`config.mk`:
```
export PLATFORM = asap7
export DESIGN_NAME = cavlc_coeff_stats
export DESIGN_NICKNAME = d
export VERILOG_FILES = /design/src/rtl/cavlc_pkg.sv /design/src/rtl/cavlc_level_buf.sv /design/src/rtl/cavlc_coeff_stats.sv
export SDC_FILE = /design/constraint.sdc
export NUM_CORES = 1
export LEC_CHECK = 0
export ABC_AREA = 0
export BUFFER_PORTS_ARGS = -buffer_cell BUFx2_ASAP7_75t_R
export CORE_UTILIZATION = 49
export CORNER = TC
export DETAILED_ROUTE_END_ITERATION = 8
export GPL_TIMING_DRIVEN = 0
export PLACE_DENSITY_LB_ADDON = 0.12
export SLEW_MARGIN = 15
export SYNTH_ARGS = -nofsm -noshare
export SYNTH_HDL_FRONTEND = slang
export SYNTH_SLANG_ARGS = --single-unit
export TNS_END_PERCENT = 100
```
`constraint.sdc`:
```
# times in ps, capacitances in fF
create_clock -name clk -period 270 [get_ports clk]
set_clock_uncertainty 15 [all_clocks]
set_input_delay 27 -clock clk [delete_from_list [all_inputs] [get_ports clk]]
set_output_delay 27 -clock clk [all_outputs]
set_load 5 [all_outputs]
```
`src/rtl/cavlc_pkg.sv`:
```
// Shared constants for the CAVLC coefficient statistics block.
package cavlc_pkg;

  localparam int unsigned DEF_WIDTH    = 9;
  localparam int unsigned DEF_NUM_COEF = 16;
  localparam int unsigned DEF_CNT_W    = 5;

  // Two-state block FSM: collecting coefficients, then holding results
  localparam logic ST_ACCUM = 1'b0;
  localparam logic ST_HOLD  = 1'b1;

  // Trailing-ones count saturates here
  localparam logic [1:0] T1_MAX = 2'd3;

endpackage

```
`src/rtl/cavlc_level_buf.sv`:
```
// Simple dual-port level RAM: one write port, one synchronous read port (1-cycle latency).
// Contents are not reset.
module cavlc_level_buf #(
  parameter int unsigned Width = 9,
  parameter int unsigned Depth = 16,
  parameter int unsigned AddrW = 4
) (
  input  logic             clk_i,
  input  logic             we_i,
  input  logic [AddrW-1:0] waddr_i,
  input  logic [Width-1:0] wdata_i,
  input  logic [AddrW-1:0] raddr_i,
  output logic [Width-1:0] rdata_o
);

  logic [Width-1:0] mem_q [Depth];

  // Write and registered read share the clock
  always_ff @(posedge clk_i) begin
    if (we_i) begin
      mem_q[waddr_i] <= wdata_i;
    end
    rdata_o <= mem_q[raddr_i];
  end

endmodule

```
`src/rtl/cavlc_coeff_stats.sv`:
```
// CAVLC header statistics for one 4x4 block of zigzag-ordered coefficients:
// TotalCoeff, TrailingOnes, T1 signs and TotalZeros, held under valid/ready.
// Optional level buffer enabled by defining CAVLC_LEVEL_BUF_EN.
module cavlc_coeff_stats
  import cavlc_pkg::*;
#(
  parameter int unsigned WIDTH    = DEF_WIDTH,
  parameter int unsigned NUM_COEF = DEF_NUM_COEF,
  parameter int unsigned CNT_W    = DEF_CNT_W
) (
  input  logic             clk,
  input  logic             rst,
  input  logic             in_valid,
  input  logic [WIDTH-1:0] in_data,
  output logic             in_ready,
  output logic             stats_valid,
  input  logic             stats_ready,
  output logic [CNT_W-1:0] total_coeff,
  output logic [1:0]       trailing_ones,
  output logic [2:0]       t1_signs,
  output logic [3:0]       total_zeros
`ifdef CAVLC_LEVEL_BUF_EN
  ,
  input  logic [3:0]       lvl_rd_addr,
  output logic [WIDTH-1:0] lvl_rd_data
`endif
);

  localparam int unsigned IdxW = $clog2(NUM_COEF);

  logic            state_q, state_d;
  logic [IdxW-1:0] idx_q, idx_d;
  logic [IdxW-1:0] last_nz_q, last_nz_d;
  logic [CNT_W-1:0] tc_q, tc_d;
  logic [1:0]      t1_q, t1_d;
  logic [2:0]      sr_q, sr_d;

  logic accept;
  logic is_nz;
  logic is_one;

  assign accept = in_valid && (state_q == ST_ACCUM);
  assign is_nz  = (in_data != '0);
  // Direct compare against +1 / -1 so -2^(WIDTH-1) never goes through an abs()
  assign is_one = (in_data == WIDTH'(1)) || (in_data == {WIDTH{1'b1}});

  // Next-state: accumulate on accepted beats, clear on stats handshake
  always_comb begin
    state_d   = state_q;
    idx_d     = idx_q;
    last_nz_d = last_nz_q;
    tc_d      = tc_q;
    t1_d      = t1_q;
    sr_d      = sr_q;
    if (accept) begin
      if (is_nz) begin
        tc_d      = tc_q + CNT_W'(1);
        last_nz_d = idx_q;
        if (is_one) begin
          t1_d = (t1_q == T1_MAX) ? T1_MAX : t1_q + 2'd1;
          sr_d = {sr_q[1:0], in_data[WIDTH-1]};
        end else begin
          t1_d = '0;
          sr_d = '0;
        end
      end
      if (idx_q == IdxW'(NUM_COEF - 1)) begin
        idx_d   = '0;
        state_d = ST_HOLD;
      end else begin
        idx_d = idx_q + IdxW'(1);
      end
    end else if ((state_q == ST_HOLD) && stats_ready) begin
      state_d   = ST_ACCUM;
      idx_d     = '0;
      last_nz_d = '0;
      tc_d      = '0;
      t1_d      = '0;
      sr_d      = '0;
    end
  end

  // State registers with synchronous reset
  always_ff @(posedge clk) begin
    if (rst) begin
      state_q   <= ST_ACCUM;
      idx_q     <= '0;
      last_nz_q <= '0;
      tc_q      <= '0;
      t1_q      <= '0;
      sr_q      <= '0;
    end else begin
      state_q   <= state_d;
      idx_q     <= idx_d;
      last_nz_q <= last_nz_d;
      tc_q      <= tc_d;
      t1_q      <= t1_d;
      sr_q      <= sr_d;
    end
  end

  // Outputs come straight from registers; total_zeros uses mod-16 arithmetic,
  // which equals the low 4 bits of the full-width difference
  always_comb begin
    in_ready      = (state_q == ST_ACCUM);
    stats_valid   = (state_q == ST_HOLD);
    total_coeff   = tc_q;
    trailing_ones = t1_q;
    t1_signs      = sr_q;
    total_zeros   = (tc_q == '0) ? 4'd0 : (4'(last_nz_q) + 4'd1 - tc_q[3:0]);
  end

`ifdef CAVLC_LEVEL_BUF_EN
  // Nonzero levels stored in arrival order at address tc
  cavlc_level_buf #(
    .Width (WIDTH),
    .Depth (NUM_COEF),
    .AddrW (4)
  ) u_level_buf (
    .clk_i   (clk),
    .we_i    (accept && is_nz),
    .waddr_i (tc_q[3:0]),
    .wdata_i (in_data),
    .raddr_i (lvl_rd_addr),
    .rdata_o (lvl_rd_data)
  );
`endif

endmodule
```
# Word level (Yosys, flattened, before mapping)
# Index checks and enable logic that the tools add are counted.
[classes]
addsub = 5
n_mul = 0
n_div = 0
n_lt_le_gt_ge = 0
n_eq_ne = 6
shifts = 0
mux = 21
bitwise = 1
n_reduce_logical = 8
[op_table]
columns = ["op", "count"]
rows = [
  ["4-bit 2-to-1 mux", 6],
  ["5-bit 2-to-1 mux", 3],
  ["3-bit 2-to-1 mux", 4],
  ["2-bit 2-to-1 mux", 5],
  ["9-bit by 1-bit equality test with 1-bit output (second input constant)", 1],
  ["9-bit equality test (second input constant)", 1],
  ["9-bit nonzero test", 1],
  ["4-bit by 1-bit adder with 4-bit output (second input constant)", 2],
  ["5-bit by 1-bit adder with 5-bit output (second input constant)", 1],
  ["5-bit zero test", 1],
  ["4-bit equality test (second input constant)", 1],
  ["2-bit by 1-bit inequality test with 1-bit output (second input constant)", 2],
  ["2-bit AND reduction", 2],
  ["4-bit subtractor", 1],
  ["1-bit 2-to-1 mux", 3],
  ["2-bit by 1-bit adder with 2-bit output (second input constant)", 1],
  ["2-bit equality test (second input constant)", 1],
  ["1-bit logical AND", 2],
  ["2-bit nonzero test", 1],
  ["1-bit logical OR", 1],
  ["1-bit NOT", 1],
]
[totals]
ff_bits = 19
latchBits = 0
ram_bits = 0
rom_bits = 0
output_inout_bits = 16
elab_cells = 47
memories = 0

# Depth between registers and ports, before layout
# Gate-level depths: netlist (run 1).
[depth]
depth_word = 5
depth_mapped = 7
mapped_depth_nobuf = 6

# Worst setup path after synthesis (run 1)
# No wires, ideal clock.
[synth_path]
path_kind = "reg2out"
from = "register tc_q[1], in the netlist total_coeff[1]"
to = "output port total_zeros[3]"
arrival_ps = 274.2
t_required_ps = 228.0
slack_ps = -46.2
path_stages_with_launch = 7
path_buffers = 0
cell_sequence = "DFFHQNx1 -> XNOR2x2 -> OR3x1 -> FAx1 -> XNOR2x2 -> OR3x1 -> AND3x1"
[synth_via]
elab_chain_cells = 2
elab_cells_between_ends = 3
cone_classes = "add/sub (1); mux (1); reduce/logical (1)"
[synth_lines]
columns = ["element", "line", "text"]
rows = [
  ["start, declared", "cavlc_coeff_stats.sv:34", "logic [CNT_W-1:0] tc_q, tc_d;"],
  ["start signal, assigned", "cavlc_coeff_stats.sv:96", "tc_q <= tc_d;"],
  ["4-bit subtractor or 5-bit zero test (tied branches)", "cavlc_coeff_stats.sv:110", "total_zeros = (tc_q == '0) ? 4'd0 : (4'(last_nz_q) + 4'd1 - tc_q[3:0]);"],
  ["4-bit 2-to-1 mux (*)", "cavlc_coeff_stats.sv:110", ""],
  ["end, declared", "cavlc_coeff_stats.sv:21", "output logic [3:0] total_zeros"],
]
# Mark *: on every way between the ends. The rest lies on a longest branch, timed or not.

# Worst setup path in the final report (run 1)
[layout_path]
from = "register last_nz_q[1]"
to = "output port total_zeros[3]"
[layout_via]
elab_chain_cells = 3
[layout_lines]
columns = ["element", "line", "text"]
rows = [
  ["start, declared", "cavlc_coeff_stats.sv:33", "logic [IdxW-1:0] last_nz_q, last_nz_d;"],
  ["start signal, assigned", "cavlc_coeff_stats.sv:95", "last_nz_q <= last_nz_d;"],
  ["4-bit by 1-bit adder with 4-bit output", "cavlc_coeff_stats.sv:110", ""],
  ["4-bit subtractor", "cavlc_coeff_stats.sv:110", ""],
  ["4-bit 2-to-1 mux", "cavlc_coeff_stats.sv:110", ""],
]
# Every way passes these cells.

==> flow_summary_export.csv, run 1 <==
group,metric,value,unit
placed_design,hpwl,251,um
synth,synth_commonest_cells,"DFFHQNx1 (19), INVx1 (18), OR3x1 (15)",
route,first_pass_iters,3,
cells_and_area,final_core_util,0.654,
sta,timing.final.crit_share,1.34,
synth,syn-num-nets,151,
clock_network,cts_buffers,3,
synth,netlist_area,16.8,um2
power,power.internal,129,uW
sta,fin_crit,362,ps
grt,overflow,0,
critical_path,cp-end-kind,"output port",
synth,synth_most_common_cell,"DFFHQNx1",
cells_and_area,layoutNonFillerInstCount,217,
critical_path,arrival,320,ps
synth,synth_top_area_frac,0.331,
synth,synth_seq_cells,19,
floorplanning,initial_utilization,0.511,
synth,async_flop_share,0,
clock_network,cts_tree,"built",
placed_design,placed_cell_area,20.0,um2
route,route.m3.wl,171,um
synth,netlist_instances,137,
floorplanning,die-area,61.6,um2
critical_path,startpoint_type,"register",
clock_network,cts_root_buf,"BUFx2",
clock_network,clk_pin_slew,35,ps
cells_and_area,area_growth,27.9,%
cells_and_area,layout.nets,190,
placed_design,port_buffers,27,
grt,grt_max_degree,12,
route,wirelength,326,um
grt,grt_pass1_wl,539,um
run,cap_violations,0,
sta,drv_slew,0,
route,drt-wirelength-per-cell,1.50,um
clock_network,insertion_delay,47,ps
sta,rsz0062_at_grt,"true",
placed_design,post-place-ws,-61.0,ps
sta,worstMarginPinSlew,75.7,ps
cells_and_area,antennaDiodeCount,0,
power,ir_drop,5.13,mV
floorplanning,die_h,7.85,um
cells_and_area,fin_area,21.4,um2
floorplanning,die_w,7.85,um
power,combPwrFrac,0.209,
grt,grt_use_total,0.0684,
placed_design,gp_congestion,0.512,
route,vias_per_cell,6.21,
sta,fmax,2.76,GHz
critical_path,cp.required,228,ps
route,dr_wl_m4,34,um
power,cellPowerDensity,8230,nW/um2
route,drtIter0Drc,25,
route,wl_m2,111,um
route,maxUsedRoutingLayer,"M5",
power,swShare,0.268,
power,power_leakage,20.8,nW
critical_path,cp_max_fo,2,
clock_network,clockBufferDepth,2,
synth,synthTopCellsByArea,"DFFHQNx1 (33%), OR3x1 (7.8%), AOI21x1 (7.0%), INVx1 (4.7%), AND3x1 (4.2%)",
grt,grt_pass1_vias,1354,
floorplanning,rows,21,
floorplanning,io-pin-count,29,
synth,synth_top_area_cell,"DFFHQNx1",
cells_and_area,drive_above_1_share,0.406,
sta,slew_headroom,0.764,
power,seq_power_share,0.489,
synth,ys.warnings.count,1,
clock_network,cts.sinks,19,
synth,syn-mean-instance-area,0.122,um2
status,violations,"negative setup slack",
synth,ys.flop_type,"DFFHQNx1",
route,drc,0,
synth,synth_cell_types,28,
synth,synth_sequential_area_ratio,0.331,
placed_design,post-place-cells,206,
route,ant_nets,0,
clock_network,h-tree-depth,1,
floorplanning,coreArea,32.8,um2
power,total_power,176,uW
critical_path,path_class,"reg2out",
sta,setup_viol,4,
power,p_clk_frac,0.302,
sta,setup_slack,-92.1,ps
route,via_count,1348,
sta,finalHoldViolCount,0,
power,p_switching,47.2,uW
status,status,"finished with violations",
worst_hold_path,min_path_type,"in2reg",
cell type report:
cell class / instances / area, um2
fillers: 192 / 11.3
multi-input cells: 91 / 9.72
flip-flops and latches: 19 / 5.55
repair buffers: 34 / 2.78
well taps: 42 / 1.22
inverters: 20 / 0.977
plain buffers: 7 / 0.744
clock buffers: 4 / 0.423
per-stage QoR:
step,TNS [ps],hold WS (ps)
floorplan,-35.1,21.0
global placement,-68.6,43.4
detailed placement,-74.8,42.8
CTS,-183,4.29
global route,-199,3.35
finish,-166,3.98
layout by cell type, fill, tap and decap left out, drive strengths merged, types with 2 or more instances in the layout:
| cell type | n |
|---|---|
| AND2 | 6 |
| OA21 | 4 |
| OAI21 | 4 |
| OAI22 | 2 |
| DFFHQN | 19 |
| OR4 | 2 |
| BUF | 45 |
| OR3 | 15 |
| AO21 | 4 |
| AO32 | 5 |
| AND3 | 8 |
| AOI21 | 10 |
| OA211 | 4 |
| XNOR2 | 3 |
| NAND2 | 7 |
| NOR2 | 8 |
| INV | 20 |
| AND4 | 2 |
routing by layer:
metal / vias to the layer above / GRT usage
M7: - / 0
M6: 0 / 0
M5: 0 / 0.0238
M4: 14 / 0.0313
M3: 74 / 0.154
M2: 712 / 0.123
M1: 548 / -
worst max-delay path, stage by stage, from the launching register on:
cell	delay, ps
DFFHQNx1	63
XNOR2x2	40
OR3x1	34
FAx1	26
XNOR2x2	44
OR3x1	28
AND3x2	19
BUFx6f	19
power groups by stage:
stage          sequential, mW  combinational, mW  clock [mW]
6_report               0.0863             0.0369      0.0532
5_1_grt                0.0863             0.0384      0.0555
4_1_cts                0.0863             0.0368      0.0539
3_5_place_dp           0.0902             0.0318           0
3_3_place_gp           0.0902             0.0313           0
2_1_floorplan          0.0900             0.0241           0
worst paths after layout:
kind	startpoint	endpoint	slack, ps	cells after the start
max	last_nz_q[1]	total_zeros[3]	-92	7
min	stats_ready	idx_q[1]	4	4
max reg2reg	stats_valid	total_coeff[4]	13	5
min reg2reg	idx_q[3]	idx_q[3]	50	2
logic make-up (layout without fill, tap and decap cells):
family	after synthesis	in the layout	synth area share
simple gates	50	50	0.271
flops	19	19	0.331
compound gates	36	36	0.258
fa+ha+maj	1	1	0.0122
xor+xnor	4	4	0.0383
buf+inv	27	65	0.0896
state kept, by name (all words and copies together), names as in the netlist:
register and flops:
idx_q 4, t1_signs 3, total_coeff 5, trailing_ones 2
last_nz_q 4, stats_valid 1
timing repair:
item,4_1_cts,5_1_grt
hold buffers,2,0
endpoints found under the hold margin,3,0
setup buffers,5,0
resized for setup,17,2
pin swaps,7,5
setup endpoints to repair,4,4
(Power assumes the default switching activity.)
==> run 2: changes to the inputs <==
--- a/config.mk
+++ b/config.mk
@@ -7,8 +7,9 @@
 export LEC_CHECK = 0
 export ABC_AREA = 0
 export BUFFER_PORTS_ARGS = -buffer_cell BUFx2_ASAP7_75t_R
-export CORE_UTILIZATION = 49
+export CORE_UTILIZATION = 51
 export CORNER = TC
+export CTS_BUF_LIST = BUFx2_ASAP7_75t_R BUFx4_ASAP7_75t_R BUFx8_ASAP7_75t_R
 export DETAILED_ROUTE_END_ITERATION = 8
 export GPL_TIMING_DRIVEN = 0
 export PLACE_DENSITY_LB_ADDON = 0.12
==> run 2 against run 1 <==
  * First-iteration DRC count decreased by 4.0%
  * Non-clock buffer count grew 3
  * The run still ends with negative setup slack unresolved
  * Fmax rose by 0.32%
  * Register-to-register slack barely moved
  * Largest power group unchanged
  * Die area down 2.9%
  * Via count decreased by 2.7%
  * Critical path type unchanged
  * Global-route usage about the same
  * Flip-flop and latch count stayed put
==> flow_summary_export.csv, run 2 (synthesis results as in run 1) <==
group,metric,value,unit
status,status,"finished with violations",
status,violations,"negative setup slack",
sta,fmax,2.77,GHz
cells_and_area,drive_above_1_share,0.416,
cells_and_area,area_growth,28.0,%
sta,fin_crit,361,ps
grt,grt_max_degree,12,
critical_path,cp.required,228,ps
sta,drv_slew,0,
cells_and_area,layout_common_cells,"BUFx2 (31), DFFHQNx1 (18), INVx1 (16)",
critical_path,path_class,"reg2out",
critical_path,startpoint_type,"register",
grt,use_m3,0.144,
floorplanning,rows,20,
floorplanning,io-pin-count,29,
floorplanning,die_h,7.73,um
sta,slew_headroom,0.764,
route,drt-wirelength-per-cell,1.44,um
cells_and_area,antennaDiodeCount,0,
route,via_count,1311,
floorplanning,initial_utilization,0.547,
grt,grt_use_total,0.0685,
grt,grt_pass1_wl,543,um
grt,gr-usage-m2,0.138,
sta,setup_slack,-90.9,ps
floorplanning,coreArea,30.6,um2
sta,rsz0062_at_grt,"true",
power,cellPowerDensity,7560,nW/um2
placed_design,port_buffers,27,
critical_path,cp_max_fo,2,
grt,grt.busiest_layer,"M3",
clock_network,h-tree-depth,1,
cells_and_area,final_common_cell,"BUFx2",
placed_design,placed_cell_area,19.9,um2
cells_and_area,layout.nets,193,
clock_network,insertion_delay,47,ps
sta,finalHoldViolCount,0,
placed_design,gp_congestion,0.516,
clock_network,cts_buffers,3,
clock_network,cts.sinks,19,
route,drc,0,
clock_network,cts_root_buf,"BUFx2",
critical_path,arrival,319,ps
floorplanning,die_w,7.73,um
cells_and_area,fill_cells,185,
grt,m4_usage,0.0266,
sta,setup_viol,4,
floorplanning,die-area,59.8,um2
clock_network,clk_pin_slew,34,ps
route,ant_nets,0,
route,drtIter0Drc,24,
cells_and_area,final_core_util,0.700,
route,first_pass_iters,4,
run,cap_violations,0,
power,power_leakage,20.9,nW
route,wirelength,313,um
clock_network,cts_tree,"built",
sta,worstMarginPinSlew,75.4,ps
clock_network,clockBufferDepth,2,
cells_and_area,fin_area,21.4,um2
grt,overflow,0,
worst_hold_path,min_path_type,"in2reg",
grt,grt_pass1_vias,1335,
cells_and_area,largest_register_ffs,5,
placed_design,post-place-cells,204,
critical_path,cp-end-kind,"output port",
power,ir_drop,4.85,mV
placed_design,hpwl,249,um
route,vias_per_cell,6.01,
cells_and_area,layoutNonFillerInstCount,218,
sta,timing.final.crit_share,1.34,
-- run 2: cell count changes in the layout (fill, tap and decap cells not counted), sizes merged --
cell  previous run  this run
BUF             45        47
INV             20        21
-- run 2: cell type report --
cell class                      instances  area (um2)  area share
Multi-Input combinational cell         91        9.72       0.453
Sequential cell                        19        5.55       0.259
Timing Repair Buffer                   37        3.05       0.142
Tap cell                               40        1.17      0.0544
Clock inverter                          1      0.0583     0.00272
Buffer                                  7       0.685      0.0320
Inverter                               20       0.991      0.0462
Clock buffer                            3       0.219      0.0102
-- run 2: timing repair --
| action | CTS | global route |
|---|---|---|
| pin swaps | 6 | 5 |
| setup endpoints to repair | 4 | 4 |
| endpoints found under the hold margin | 5 | 0 |
| hold buffers | 2 | 0 |
| setup buffers | 5 | 4 |
| resized for setup | 17 | 2 |
-- run 2: per-stage QoR --
step	power [mW]	TNS, ps	worst slack [ps]	hold slack, ps
final	0.162	-167	-90.9	3.66
after global routing	0.167	-208	-103	2.68
after CTS	0.163	-191	-98.7	2.90
after detailed placement	0.122	-74.9	-60.6	43.3
after global placement	0.121	-68.1	-57.7	43.0
after floorplan	0.114	-35.1	-35.1	21.0
-- run 2: critical path: stages, from the launching register on --
cell      delay, ps
DFFHQNx1         63
XNOR2x2          40
OR3x1            34
FAx1             26
XNOR2x2          43
OR3x1            28
AND3x2           19
BUFx6f           19
-- run 2: path summary, 6_finish.rpt --
kind                            cells past startpoint  slack, ps        endpoint          from
worst max-delay path                                7        -91  total_zeros[3]  last_nz_q[1]
worst min-delay path                                4          4        idx_q[1]   stats_ready
worst max register to register                      5         13     t1_signs[0]   stats_valid
worst min register to register                      2         50        idx_q[3]      idx_q[3]
-- run 2: per-layer routing --
| layer | vias up | routed length (um) |
|---|---|---|
| M7 | - | 0 |
| M6 | 0 | 0 |
| M5 | 0 | 12 |
| M4 | 15 | 27 |
| M3 | 57 | 154 |
| M2 | 685 | 119 |
| M1 | 554 | - |
-- run 2: report_power, final --
part	leakage, nW	switching, mW	internal, mW
Sequential	4.24	0.00151	0.0848
Combinational	16.5	0.0194	0.0175
Clock	0.256	0.0264	0.0125
==> run 3: changes to the inputs <==
--- a/config.mk
+++ b/config.mk
@@ -6,7 +6,7 @@
 export NUM_CORES = 1
 export LEC_CHECK = 0
 export ABC_AREA = 0
-export BUFFER_PORTS_ARGS = -buffer_cell BUFx2_ASAP7_75t_R
+export BUFFER_PORTS_ARGS = -buffer_cell BUFx4_ASAP7_75t_R
 export CORE_UTILIZATION = 51
 export CORNER = TC
 export CTS_BUF_LIST = BUFx2_ASAP7_75t_R BUFx4_ASAP7_75t_R BUFx8_ASAP7_75t_R
==> run 3 against run 2 <==
  * The flow still finishes with violations (negative setup slack)
  * Combinational power increased by 5%
  * Wire length grew 3.8%
  * Worst setup slack got worse by 4.2 ps
  * Via count increased by 2.0%
  * Final cell count down 0.92%
  * Die area is the same
  * Register-to-register slack is essentially flat
  * Largest power group unchanged
==> flow_summary_export.csv, run 3 (synthesis results as in run 1) <==
group,metric,value,unit
sta,setup_tns,-187,ps
cells_and_area,fin_area,22.0,um2
floorplanning,die-area,59.8,um2
cells_and_area,layout.nets,191,
power,p_clk_frac,0.237,
floorplanning,coreArea,30.6,um2
critical_path,startpoint_type,"register",
clock_network,cts_buffers,3,
sta,fin_crit,365,ps
grt,m4_usage,0.0238,
route,vias_per_cell,6.19,
cells_and_area,layout_common_cells,"BUFx4 (23), DFFHQNx1 (18), INVx1 (16)",
cells_and_area,largest_register_ffs,5,
power,cellPowerDensity,7440,nW/um2
cells_and_area,drive_above_1_share,0.409,
cells_and_area,final_core_util,0.718,
floorplanning,die_h,7.73,um
critical_path,reg2reg_depth,5,
floorplanning,die_w,7.73,um
power,power.internal,116,uW
sta,fmax,2.74,GHz
power,seq_power_share,0.527,
grt,gr-usage-m2,0.145,
clock_network,h-tree-depth,1,
sta,finalHoldViolCount,0,
power,swShare,0.288,
worst_hold_path,min_path_type,"in2reg",
critical_path,rr_startpoint,"stats_valid",
sta,slew_headroom,0.760,
sta,timing.final.crit_share,1.35,
route,drt-wirelength-per-cell,1.50,um
cells_and_area,final-seq-area,5.55,um2
clock_network,cts_tree,"built",
critical_path,reg2reg_slack,13,ps
run,cap_violations,0,
sta,rsz0062_at_grt,"true",
cells_and_area,antennaDiodeCount,0,
clock_network,clockBufferDepth,2,
cells_and_area,area_growth,31.2,%
clock_network,cts_root_buf,"BUFx2",
status,violations,"negative setup slack",
floorplanning,initial_utilization,0.547,
critical_path,r2r-end,"total_coeff[4]",
grt,grt_use_total,0.0702,
critical_path,cp_max_fo,3,
power,ir_drop,5.35,mV
sta,setup_slack,-95.1,ps
grt,grt.busiest_layer,"M3",
route,wirelength,325,um
clock_network,insertion_delay,47,ps
critical_path,cpPeakStageDelay,65,ps
critical_path,path_cells,"XNOR2x2, OR3x1, FAx1, XNOR2x2, OR3x1, AND3x2, BUFx6f",
grt,overflow,0,
cells_and_area,final_common_cell,"BUFx4",
route,drtIter0Drc,50,
critical_path,arrival,323,ps
grt,grt_max_degree,12,
grt,grt_pass1_wl,551,um
critical_path,crit_path_top_delay_cell,"DFFHQNx1",
route,route.m3.wl,165,um
grt,grt_pass1_vias,1310,
critical_path,path_class,"reg2out",
placed_design,gp_congestion,0.495,
placed_design,port_buffers,27,
power,combPwrFrac,0.236,
sta,drv_slew,0,
sta,worstMarginPinSlew,76.7,ps
route,via_count,1337,
critical_path,cp.required,228,ps
status,status,"finished with violations",
floorplanning,rows,20,
placed_design,placed_cell_area,20.7,um2
power,p_switching,47.1,uW
critical_path,critPathCapture,"total_zeros[3]",
clock_network,clk_pin_slew,35,ps
floorplanning,io-pin-count,29,
cells_and_area,fill_cells,190,
critical_path,cp-end-kind,"output port",
route,dr_wl_m4,25,um
route,first_pass_iters,2,
power,power_leakage,22.5,nW
critical_path,startpoint,"last_nz_q[1]",
clock_network,cts.sinks,19,
route,wl_m2,125,um
route,drc,0,
sta,setup_viol,4,
route,ant_nets,0,
cells_and_area,multi_input_area,9.72,um2
grt,use_m3,0.152,
placed_design,hpwl,249,um
[run 3: how the worst min path moves through the flow]
| stage | startpoint | to | slack, ps | depth (start not counted) |
|---|---|---|---|---|
| detailed placement | stats_ready | stats_valid | 48 | 4 |
| finish | in_valid | idx_q[1] | 9 | 4 |
| global placement | stats_ready | stats_valid | 48 | 4 |
| global route | stats_ready | idx_q[1] | 8 | 4 |
| floorplan | stats_ready | stats_valid | 21 | 3 |
| CTS | stats_ready | idx_q[1] | 9 | 4 |
[run 3: repair_timing]
action                                  CTS  global route
endpoints found under the setup margin    4             4
gates resized for setup                  15             1
pin swaps                                 7             4
setup buffers                             6             0
endpoints found under the hold margin     3             0
hold buffers                              2             0
[run 3: layout make-up]
class	instances	share of cell area
Clock buffer	3	0.00995
Buffer	7	0.0285
Tap cell	40	0.0531
Multi-Input combinational cell	91	0.443
Sequential cell	19	0.253
Clock inverter	1	0.00265
Inverter	20	0.0438
Timing Repair Buffer	35	0.167
[run 3: routing by layer]
| layer | vias up | share of wire |
|---|---|---|
| M4 | 12 | 0.077 |
| M5 | 0 | 0.028 |
| M6 | 0 | 0 |
| M2 | 708 | 0.38 |
| M7 | - | 0 |
| M1 | 550 | - |
| M3 | 67 | 0.51 |
[run 3: critical path: cells and delay by family (launching register included)]
| kind | cells | cell delay [ps] |
|---|---|---|
| adders and majority gates | 1 | 26 |
| DFF | 1 | 65 |
| and+or+nand+nor | 3 | 81 |
| xor gates and xnor gates | 2 | 84 |
| buffers and inverters | 1 | 19 |
[run 3: metrics by stage]
stage / power, mW / hold WS [ps] / instances / worst slack [ps]
final: 0.164 / 9.06 / 216 / -95.1
after global routing: 0.168 / 7.53 / 216 / -104
after CTS: 0.164 / 9.32 / 216 / -101
after detailed placement: 0.125 / 48.3 / 204 / -63.7
after global placement: 0.124 / 48.2 / 204 / -61.0
after floorplan: 0.114 / 21.0 / 137 / -35.1
[run 3: power by group through the flow]
| stage | combinational, mW | sequential (mW) | clock, mW |
|---|---|---|---|
| finish | 0.0386 | 0.0862 | 0.0387 |
| global route | 0.0401 | 0.0863 | 0.0416 |
| global placement | 0.0339 | 0.0902 | 0 |
| CTS | 0.0384 | 0.0862 | 0.0391 |
| detailed placement | 0.0344 | 0.0902 | 0 |
| floorplan | 0.0241 | 0.0900 | 0 |
